===== src/rtl/pipe_stage_reg.sv =====
`default_nettype none
// ============================================================================
//  Module      : pipe_stage_reg
//  Description : Pipeline stage register with valid/ready handshake, an
//                optional 2-entry skid buffer (registered in_ready),
//                synchronous flush and an occupancy count. Strict FIFO order.
//  Revision    : 1.0 - initial release
// ============================================================================
module pipe_stage_reg #(
    parameter int               WIDTH     = 32,
    parameter logic [WIDTH-1:0] RESET_VAL = '0,
    parameter int               SKID      = 1
) (
    input  logic             clk,
    input  logic             reset,
    input  logic             flush,
    input  logic             in_valid,
    output logic             in_ready,
    input  logic [WIDTH-1:0] in_data,
    output logic             out_valid,
    input  logic             out_ready,
    output logic [WIDTH-1:0] out_data,
    output logic [1:0]       occupancy
);

    // State encoding doubles as the occupancy count.
    localparam logic [1:0] c_ST_EMPTY    = 2'd0;
    localparam logic [1:0] c_ST_FULL     = 2'd1;
    localparam logic [1:0] c_ST_SKIDFULL = 2'd2;

    logic [1:0]       r_state;
    logic [1:0]       w_next_state;
    logic [WIDTH-1:0] r_main;
    logic [WIDTH-1:0] w_skid_q;
    logic             w_in_fire;
    logic             w_out_fire;
    logic             w_load_main_in;
    logic             w_load_main_skid;
    logic             w_load_skid;

    assign w_in_fire  = in_valid & in_ready;
    assign w_out_fire = out_valid & out_ready;

    // State register: reset has priority over everything else.
    always_ff @(posedge clk) begin
        if (reset) begin
            r_state <= c_ST_EMPTY;
        end else begin
            r_state <= w_next_state;
        end
    end

    // Next-state logic: flush squashes all held entries, otherwise follow the handshakes.
    always_comb begin
        w_next_state = r_state;
        if (flush) begin
            w_next_state = c_ST_EMPTY;
        end else begin
            case (r_state)
                c_ST_EMPTY: begin
                    if (w_in_fire) w_next_state = c_ST_FULL;
                end
                c_ST_FULL: begin
                    if (w_out_fire && !w_in_fire) begin
                        w_next_state = c_ST_EMPTY;
                    end else if (w_in_fire && !w_out_fire && (SKID != 0)) begin
                        w_next_state = c_ST_SKIDFULL;
                    end
                end
                c_ST_SKIDFULL: begin
                    if (w_out_fire) w_next_state = c_ST_FULL;
                end
                default: w_next_state = c_ST_EMPTY;
            endcase
        end
    end

    // Output/datapath control decoded from the current state and handshakes.
    // Data is never touched during a flush so out_data stays as it was.
    always_comb begin
        out_valid        = (r_state != c_ST_EMPTY);
        occupancy        = r_state;
        w_load_main_in   = 1'b0;
        w_load_main_skid = 1'b0;
        w_load_skid      = 1'b0;
        if (!flush) begin
            case (r_state)
                c_ST_EMPTY:    w_load_main_in   = w_in_fire;
                c_ST_FULL: begin
                    w_load_main_in = w_in_fire & w_out_fire;
                    w_load_skid    = w_in_fire & ~w_out_fire & (SKID != 0);
                end
                c_ST_SKIDFULL: w_load_main_skid = w_out_fire;
                default: ;
            endcase
        end
    end

    // Main (head) register: captures only on an accepted entry or skid promotion.
    always_ff @(posedge clk) begin
        if (reset) begin
            r_main <= RESET_VAL;
        end else if (w_load_main_skid) begin
            r_main <= w_skid_q;
        end else if (w_load_main_in) begin
            r_main <= in_data;
        end
    end

    assign out_data = r_main;

    generate
        if (SKID != 0) begin : g_skid
            logic [WIDTH-1:0] r_skid;
            logic             r_in_ready;

            // Skid entry: holds the second accepted item while downstream stalls.
            always_ff @(posedge clk) begin
                if (reset) begin
                    r_skid <= '0;
                end else if (w_load_skid) begin
                    r_skid <= in_data;
                end
            end

            // Registered ready: low only when the stage will be holding two entries.
            always_ff @(posedge clk) begin
                if (reset) begin
                    r_in_ready <= 1'b1;
                end else begin
                    r_in_ready <= (w_next_state != c_ST_SKIDFULL);
                end
            end

            assign w_skid_q = r_skid;
            // Reset and flush mask ready directly so nothing is accepted in those cycles.
            assign in_ready = r_in_ready & ~reset & ~flush;
        end else begin : g_noskid
            assign w_skid_q = '0;
            assign in_ready = (~out_valid | out_ready) & ~reset & ~flush;
        end
    endgenerate

endmodule
`default_nettype wire


===== config.mk =====
export PLATFORM = asap7
export DESIGN_NAME = pipe_stage_reg
export DESIGN_NICKNAME = d
export VERILOG_FILES = /design/src/rtl/pipe_stage_reg.sv
export SDC_FILE = /design/constraint.sdc
export NUM_CORES = 1
export LEC_CHECK = 0
export BUFFER_PORTS_ARGS = -buffer_cell BUFx2_ASAP7_75t_R
export CORE_MARGIN = 1
export CORE_UTILIZATION = 41
export CORNER = TC
export DETAILED_ROUTE_END_ITERATION = 10
export PLACE_DENSITY_LB_ADDON = 0.15
export RECOVER_POWER = 100
export SKIP_LAST_GASP = 1
export SYNTH_ARGS = -nofsm -noshare
export SYNTH_HDL_FRONTEND = slang
export SYNTH_SLANG_ARGS = --single-unit

===== constraint.sdc =====
# times in ps, capacitances in fF
create_clock -name clk -period 320 [get_ports clk]
set_input_delay 32 -clock clk [delete_from_list [all_inputs] [get_ports clk]]
set_output_delay 32 -clock clk [all_outputs]
set_load 1 [all_outputs]

==> results.sh, run 1 <==
export IMPL_grt_overflow_total=0
export IMPL_relSlewSlack_pct=60.2
export IMPL_ant_nets=0
export IMPL_hpwlAfterDp_um=566
export IMPL_worstPathMaxFanout=34
export IMPL_hold_start="reset"
export IMPL_synth_simple_area_share_pct=24.3
export IMPL_r2r_end="out_data[15]"
export IMPL_worst_pin_slew_ps=127
export IMPL_finalSetupTns_ps=0
export IMPL_grt_max_degree=45
export IMPL_worstSetupStartpointType="register"
export IMPL_fillers=585
export IMPL_ir_drop_v=0.00286
export IMPL_drv_cap=0
export IMPL_drc=0
export IMPL_synth_comb_area_leader="simple AND/OR/NAND/NOR gates"
export IMPL_skew_ps=5.67
export IMPL_synth_area_leaders="DFFHQNx1 43%, AO221x1 9.4%, OA211x2 8.3%"
export IMPL_synth_area_um2=45.2
export IMPL_die_h_um=12.5
export IMPL_cts_buffers_inserted=9
export IMPL_finalCritPeriodShare_pct=91.6
export IMPL_min_period_ps=293
export IMPL_synth_compound_area_share_pct=19.2
export IMPL_antenna_cells=0
export IMPL_rows=38
export IMPL_ys_types=23
export IMPL_r2r_start="occupancy[0]"
export IMPL_grt_pass1_vias=3216
export IMPL_io_pins=73
export IMPL_areaGrowthSynthToFinish_pct=21.3
export IMPL_syn_inst=353
export IMPL_via_per_inst=6.23
export IMPL_cts_sinks=67
export IMPL_holdPathEnd="g_skid.r_skid[30]"
export IMPL_root_buffer="BUFx2"
export IMPL_synth_avg_cell_area_um2=0.128
export IMPL_maxSlewViolCount=0
export IMPL_finalSetupViolations=0
export IMPL_cts_htree_levels=3
export IMPL_hp_class="input port to register"
export IMPL_clkPwrFrac_pct=36.7
export IMPL_synth_top_area_share_pct=43.3
export IMPL_grt_first_pass_wirelength_um=1420
export IMPL_postCtsSetupBuffers=0
export IMPL_start_util_pct=42.2
export IMPL_ys_warn_count=1
export IMPL_seqCellArea_um2=19.5
export IMPL_synth_xor_area_share_pct=0
export IMPL_die_area_um2=156
export IMPL_hold_violations=0
export IMPL_numPortBuffers=72
export IMPL_swShare_pct=23.9
export IMPL_nets=488
export IMPL_insertion_delay_ps=64
export IMPL_critPathKind="register to register"
export IMPL_p_leak_uw=0.0521
export IMPL_track_usage_pct=7.18
export IMPL_synth_seq_cells=67
export IMPL_power_density_nw_per_um2=8690
export IMPL_power_frac_comb_pct=10.0
export IMPL_drtPass1Iterations=4
export IMPL_ys_seq_area_share_pct=43.3
export IMPL_place_congestion=0.517
export IMPL_hold_depth=4
export IMPL_cts_tree="built"
export IMPL_yosysTopAreaCell="DFFHQNx1"
export IMPL_clk_path_buf_depth=2
export IMPL_p_seq_share_pct=53.3
export IMPL_cp_end_kind="register"
export IMPL_core_area_um2=107
export IMPL_drt_iter0_markers=80
export IMPL_vias=3312
export IMPL_synth_fa_ha_area_share_pct=0
export IMPL_fmax_ghz=3.41
export IMPL_reg2reg_depth=5
export IMPL_path_clk_slew_ps=34
export IMPL_worst_ep_arrival_time_ps=344
export IMPL_die_width_um=12.5
export IMPL_synth_fp_nets=390
export IMPL_final_layout_size_suffix_gt1_share_pct=43.6
export IMPL_post_drt_wl_per_cell_um=1.61
export IMPL_switchingPower_uw=114
export IMPL_status="finished clean"
export IMPL_intPower_uw=362
export IMPL_cp_required_ps=371
export IMPL_multiInputGateArea_um2=19.6
export IMPL_grt_setup_unrepaired="no"
export IMPL_r2r_slack_ps=27
export IMPL_utilization_pct=51.2
export IMPL_wl_um=854
## metal layers
layer	vias up	wire, um	global-route usage (%)
M3	181	379	13.0
M6	0	2	0
M4	50	80	3.17
M2	1713	355	16.3
M7	-	0	0
M5	2	37	2.98
M1	1366	-	-
## worst max path at each step
stage | endpoint | depth (start not counted) | startpoint | slack (ps)
4_1_cts | out_data[21] | 4 | occupancy[0] | 40
5_1_grt | out_data[15] | 5 | occupancy[0] | 16
2_1_floorplan | g_skid.r_skid[10] | 7 | occupancy[0] | 76
3_5_place_dp | out_data[19] | 4 | occupancy[0] | 43
3_3_place_gp | out_data[21] | 4 | occupancy[0] | 44
6_report | out_data[15] | 5 | occupancy[0] | 27
## stage by stage
step,setup WS [ps],instances,area [um2],power (uW),hold WS [ps]
floorplan,75.5,353,45.2,290,36.5
global placement,44.4,483,50.8,307,56.8
detailed placement,43.4,483,50.8,307,56.9
CTS,39.8,532,54.9,480,4.27
global route,16.3,532,54.8,489,2.51
finish,26.9,532,54.8,476,6.21
## power by group through the flow
stage          clock network [uW]  registers (uW)  logic [uW]
6_report                      175             254        47.8
5_1_grt                       185             254        50.7
4_1_cts                       177             254        48.5
3_5_place_dp                    0             265        41.7
3_3_place_gp                    0             265        41.8
2_1_floorplan                   0             265        25.1
## sequential cells by signal, indices dropped and copies added, names as in the netlist
signal / flops
g_skid.r_skid: 32
out_data: 32
occupancy: 2
g_skid.r_in_ready: 1
## worst max-delay path, stage by stage (launching register included)
cell and delay [ps]:
DFFHQNx1 87, NAND2x1 30, OA31x2 32, BUFx2 62, AND2x2 38, AO221x1 24
## cell usage after synthesis (all sizes together)
cell type	number
AO21	3
AND4	1
OR3	6
OR4	1
NOR2	4
AO221	29
OAI21	1
NAND2	40
BUF	29
DFFHQN	67
OA31	1
OA211	32
NAND3	1
OA21	1
AND3	36
AND2	32
INV	68
NOR3	1
## logic make-up (layout without fill, tap and decap cells)
group,count (synthesis),in the layout
buffers and inverters,97,200
DFF,67,67
AOI/OAI and AO/OA,67,67
and+or+nand+nor,122,122
## cell usage in the layout, fill, tap and decap left out
master / n
NOR2x1: 4
AND4x1: 1
INVx1: 68
AND2x2: 32
INVx3: 2
NAND2x1: 40
OR4x1: 1
OR3x1: 6
DFFHQNx1: 67
AND3x1: 36
OA211x2: 32
AO221x1: 29
AO21x1: 3
OAI21x1: 1
BUFx2: 119
OA21x2: 1
BUFx10: 4
BUFx6f: 3
BUFx3: 4
NAND3x1: 1
OA31x2: 1
NOR3x2: 1
## cell type report
class	count	share of cell area (%)
Timing Repair Buffer	116	15.9
Sequential cell	67	35.7
Clock buffer	14	2.82
Inverter	68	5.43
Multi-Input combinational cell	189	35.8
Clock inverter	2	0.266
Tap cell	76	4.04
## timing repair
item | in CTS | in global routing
resized for setup | 0 | 0
setup endpoints to repair | 0 | 0
hold endpoints to repair | 58 | 0
hold buffers | 33 | 0
Power figures use the tool's default switching activity.
==> inputs of run 2 (changes only) <==
--- a/config.mk
+++ b/config.mk
@@ -6,6 +6,7 @@
 export NUM_CORES = 1
 export LEC_CHECK = 0
 export BUFFER_PORTS_ARGS = -buffer_cell BUFx2_ASAP7_75t_R
+export CORE_ASPECT_RATIO = 1.75
 export CORE_MARGIN = 1
 export CORE_UTILIZATION = 41
 export CORNER = TC
==> results.sh, run 2 (synthesized netlist as in run 1, its figures left out) <==
export IMPL_drc=0
export IMPL_die_h_um=15.9
export IMPL_postCtsSetupBuffers=0
export IMPL_finalCritPeriodShare_pct=87.0
export IMPL_fmax_ghz=3.59
export IMPL_relSlewSlack_pct=51.9
export IMPL_mostFrequentLayoutCells="105 x BUFx2, 68 x INVx1, 67 x DFFHQNx1"
export IMPL_ant_nets=0
export IMPL_post_drt_wl_per_cell_um=1.62
export IMPL_grt_first_pass_wirelength_um=1400
export IMPL_hold_violations=0
export IMPL_fillers=598
export IMPL_grt_setup_unrepaired="no"
export IMPL_worst_hold_slack_ps=3.89
export IMPL_status="finished clean"
export IMPL_numPortBuffers=72
export IMPL_die_area_um2=158
export IMPL_power_frac_comb_pct=9.6
export IMPL_root_buffer="BUFx4"
export IMPL_hp_class="input port to register"
export IMPL_p_seq_share_pct=51.5
export IMPL_areaGrowthSynthToFinish_pct=22.7
export IMPL_final_layout_size_suffix_gt1_share_pct=42.9
export IMPL_finalSetupTns_ps=0
export IMPL_layout_commonest_cell="BUFx2"
export IMPL_track_usage_pct=7.02
export IMPL_worst_pin_slew_ps=154
export IMPL_cp_required_ps=369
export IMPL_cts_tree="built"
export IMPL_worstPathMaxFanout=64
export IMPL_cts_sinks=67
export IMPL_swShare_pct=22.6
export IMPL_switchingPower_uw=112
export IMPL_grt_pass1_vias=3082
export IMPL_rows=51
export IMPL_multiInputGateArea_um2=19.6
export IMPL_cts_buffers_inserted=9
export IMPL_grt_overflow_total=0
export IMPL_drtPass1Iterations=4
export IMPL_worstSetupStartpointType="register"
export IMPL_grt_max_degree=65
export IMPL_ctsResizeCount=0
export IMPL_drt_iter0_markers=106
export IMPL_critPathKind="register to register"
export IMPL_drv_cap=0
export IMPL_clk_path_buf_depth=2
export IMPL_cts_htree_levels=3
export IMPL_vias=3321
export IMPL_cp_end_kind="register"
export IMPL_clkPwrFrac_pct=38.8
export IMPL_seqCellArea_um2=19.5
export IMPL_intPower_uw=382
export IMPL_path_clk_slew_ps=23
export IMPL_hpwlAfterDp_um=600
export IMPL_via_per_inst=6.02
export IMPL_wl_um=893
export IMPL_maxSlewViolCount=0
export IMPL_worst_ep_arrival_time_ps=327
export IMPL_r2r_slack_ps=42
export IMPL_die_width_um=9.93
export IMPL_skew_ps=4.33
export IMPL_ir_drop_v=0.00254
export IMPL_max_stage_delay_ps=62
export IMPL_crit_chain="OR4x1 > OR3x1 > BUFx6f > NAND2x1 > OA211x2"
export IMPL_nets=483
export IMPL_place_congestion=0.527
export IMPL_power_density_nw_per_um2=8910
export IMPL_start_util_pct=41.6
export IMPL_min_period_ps=278
export IMPL_finalSetupViolations=0
export IMPL_p_leak_uw=0.0521
export IMPL_insertion_delay_ps=62
export IMPL_postCtsHoldBufs=2
export IMPL_cp_slowest_cell="DFFHQNx1"
export IMPL_antenna_cells=0
export IMPL_io_pins=73
export IMPL_core_area_um2=109
-- run 2: cell types whose count changed in the layout (fill, tap and decap cells not counted) --
cell | previous run | this run
BUFx4f | 0 | 3
INVx3 | 2 | 0
BUFx2 | 119 | 105
BUFx10 | 4 | 0
BUFx24 | 0 | 1
BUFx6f | 3 | 4
BUFx4 | 0 | 9
-- run 2: worst paths after layout --
| kind | startpoint | endpoint | cells after the start |
|---|---|---|---|
| worst max-delay path | occupancy[0] | g_skid.r_skid[24] | 5 |
| worst min-delay path | in_data[2] | g_skid.r_skid[2] | 2 |
| worst max register to register | occupancy[0] | g_skid.r_skid[24] | 5 |
| worst min register to register | g_skid.r_skid[2] | out_data[2] | 2 |
-- run 2: cell type report --
class	instances	area share (%)
Tap cell	102	5.37
Timing Repair Buffer	111	15.2
Clock buffer	15	3.34
Sequential cell	67	35.3
Inverter	68	5.37
Multi-Input combinational cell	189	35.4
-- run 2: worst max-delay path: cells and delay by family, from the launching register on --
family	cells	cell delay (ps)
AOI/OAI and AO/OA	1	31
buffers and inverters	1	30
DFF	1	62
and+or+nand+nor	3	100
-- run 2: metrics by stage --
| stage | area (um2) | power, uW | instances | util, % | setup slack (ps) |
|---|---|---|---|---|---|
| 4_1_cts | 53.5 | 490 | 525 | 49.3 | 64.0 |
| 3_5_place_dp | 51.5 | 307 | 508 | 47.4 | 57.9 |
| 2_1_floorplan | 45.2 | 290 | 353 | - | 75.5 |
| 5_1_grt | 55.4 | 506 | 552 | 51.0 | 37.3 |
| 3_3_place_gp | 51.5 | 307 | 508 | 47.4 | 58.6 |
| 6_report | 55.4 | 494 | 552 | 51.0 | 41.7 |
-- run 2: power by group through the flow --
| stage | combinational [uW] | clock [uW] | sequential, uW |
|---|---|---|---|
| floorplan | 25.1 | 0 | 265 |
| CTS | 42.8 | 193 | 254 |
| detailed placement | 42.3 | 0 | 265 |
| global route | 50.5 | 201 | 254 |
| global placement | 42.1 | 0 | 265 |
| finish | 47.6 | 192 | 254 |
-- run 2: per-layer routing --
| metal | wire length (um) | up-vias | GRT usage [%] |
|---|---|---|---|
| M3 | 450 | 170 | 14.4 |
| M5 | 42 | 0 | 3.30 |
| M1 | - | 1355 | - |
| M2 | 329 | 1749 | 13.8 |
| M6 | 0 | 0 | 0 |
| M4 | 71 | 47 | 2.89 |
| M7 | 0 | - | 0 |
==> inputs of run 3 (changes only) <==
--- a/config.mk
+++ b/config.mk
@@ -8,7 +8,7 @@
 export BUFFER_PORTS_ARGS = -buffer_cell BUFx2_ASAP7_75t_R
 export CORE_ASPECT_RATIO = 1.75
 export CORE_MARGIN = 1
-export CORE_UTILIZATION = 41
+export CORE_UTILIZATION = 55
 export CORNER = TC
 export DETAILED_ROUTE_END_ITERATION = 10
 export PLACE_DENSITY_LB_ADDON = 0.15
==> results.sh, run 3 (synthesized netlist as in run 1, its figures left out) <==
export IMPL_start_util_pct=55.9
export IMPL_skew_ps=3.56
export IMPL_post_drt_wl_per_cell_um=1.56
export IMPL_cts_buffers_inserted=9
export IMPL_r2r_slack_ps=24
export IMPL_worstPathMaxFanout=32
export IMPL_insertion_delay_ps=61
export IMPL_placed_area_um2=51.1
export IMPL_finalSetupViolations=0
export IMPL_finalCritPeriodShare_pct=92.4
export IMPL_drt_iter0_markers=99
export IMPL_nets=481
export IMPL_ctsResizeCount=0
export IMPL_clk_path_buf_depth=2
export IMPL_worstSetupStartpointType="register"
export IMPL_hold_depth=2
export IMPL_die_h_um=14.0
export IMPL_hold_violations=0
export IMPL_path_clk_slew_ps=21
export IMPL_worst_ep_arrival_time_ps=343
export IMPL_r2r_start="occupancy[0]"
export IMPL_core_area_um2=80.8
export IMPL_grt_overflow_total=0
export IMPL_die_width_um=8.85
export IMPL_hold_start="in_data[19]"
export IMPL_status="finished clean"
export IMPL_reg2reg_depth=5
export IMPL_hpwlAfterDp_um=581
export IMPL_path_depth=5
export IMPL_grt_max_degree=65
export IMPL_antenna_cells=0
export IMPL_p_leak_uw=0.0517
export IMPL_drc=0
export IMPL_io_pins=73
export IMPL_mostFrequentLayoutCells="101 x BUFx2, 68 x INVx1, 67 x DFFHQNx1"
export IMPL_cp_slowest_cell="DFFHQNx1"
export IMPL_root_buffer="BUFx4"
export IMPL_relSlewSlack_pct=62.9
export IMPL_wl_m3_um=429
export IMPL_max_stage_delay_ps=85
export IMPL_drt_m2_wl_um=290
export IMPL_drtPass1Iterations=4
export IMPL_ir_drop_v=0.00189
export IMPL_cp_end_kind="register"
export IMPL_layout_commonest_cell="BUFx2"
export IMPL_critPathKind="register to register"
export IMPL_via_per_inst=6.20
export IMPL_numPortBuffers=72
export IMPL_timing_critical_path_mode_cell="AND3x1"
export IMPL_maxSlewViolCount=0
export IMPL_areaGrowthSynthToFinish_pct=21.3
export IMPL_critical_path_top_delay_family="flip-flops"
export IMPL_worst_pin_slew_ps=119
export IMPL_cts_htree_levels=3
export IMPL_vias=3324
export IMPL_place_congestion=0.520
export IMPL_drv_cap=0
export IMPL_cts_tree="built"
export IMPL_grt_setup_unrepaired="no"
export IMPL_finalWorstSetupSlack_ps=24.3
export IMPL_finalSetupTns_ps=0
export IMPL_dp_slack_ps=39.2
export IMPL_grt_pass1_vias=3187
export IMPL_cp_required_ps=368
export IMPL_track_usage_pct=8.68
export IMPL_holdPathEnd="g_skid.r_skid[19]"
export IMPL_fmax_ghz=3.38
export IMPL_grt_first_pass_wirelength_um=1370
export IMPL_die_area_um2=124
export IMPL_ant_nets=0
export IMPL_r2r_end="out_data[26]"
export IMPL_fin_area_um2=54.8
export IMPL_cts_sinks=67
export IMPL_wl_m4_um=72
export IMPL_min_period_ps=296
export IMPL_power_density_nw_per_um2=8800
export IMPL_hp_class="input port to register"
export IMPL_fillers=472
export IMPL_final_layout_size_suffix_gt1_share_pct=42.6
export IMPL_worst_hold_slack_ps=3.42
export IMPL_crit_chain="OA21x2 > AND3x1 > BUFx2 > AND3x1 > AO221x1"
export IMPL_wl_um=836
export IMPL_worstPathBufferInverterCount=1
export IMPL_rows=44
run 3: worst max path at each step:
stage / to / slack, ps / start
after floorplan: g_skid.r_skid[10] / 76 / occupancy[0]
after global placement: g_skid.r_skid[17] / 41 / occupancy[0]
after detailed placement: g_skid.r_skid[25] / 39 / occupancy[0]
after CTS: g_skid.r_skid[25] / 41 / occupancy[0]
after global routing: out_data[26] / 15 / occupancy[0]
final: out_data[26] / 24 / occupancy[0]
run 3: per-stage QoR:
step | std cells | total power (uW) | utilization [%]
floorplan | 353 | 290 | -
global placement | 494 | 307 | 63.3
detailed placement | 494 | 307 | 63.3
CTS | 510 | 480 | 65.5
global route | 536 | 494 | 67.8
finish | 536 | 482 | 67.8
run 3: final cells by class:
| class | count | area (um2) | area share, % |
|---|---|---|---|
| multi-input combinational | 189 | 19.6 | 35.9 |
| sequential | 67 | 19.5 | 35.7 |
| timing repair buffer | 109 | 8.31 | 15.2 |
| inverter | 68 | 2.97 | 5.43 |
| tap | 88 | 2.57 | 4.68 |
| clock buffer | 15 | 1.75 | 3.19 |
run 3: what timing repair did:
item                       CTS  global route
hold endpoints to repair     1            26
hold buffers                 1            26
setup buffers                0             0
setup endpoints to repair    0             0
run 3: worst reg2reg max path, stage by stage (launching register included):
cell,delay (ps)
DFFHQNx1,85
OA21x2,43
AND3x1,25
BUFx2,62
AND3x1,45
AO221x1,21
run 3: power by group:
group	internal [uW]	switching [uW]
Clock	96.5	83.2
Sequential	253	1.58
Combinational	24.4	23.0
Total	374	108
run 3: per-layer routing:
layer | up-vias | share of wire (%) | global-route usage [%]
M4 | 56 | 8.6 | 2.73
M6 | 0 | 0 | 0
M3 | 198 | 51 | 17.9
M5 | 0 | 5.1 | 4.87
M2 | 1719 | 35 | 16.8
M7 | - | 0 | 0
M1 | 1351 | - | -
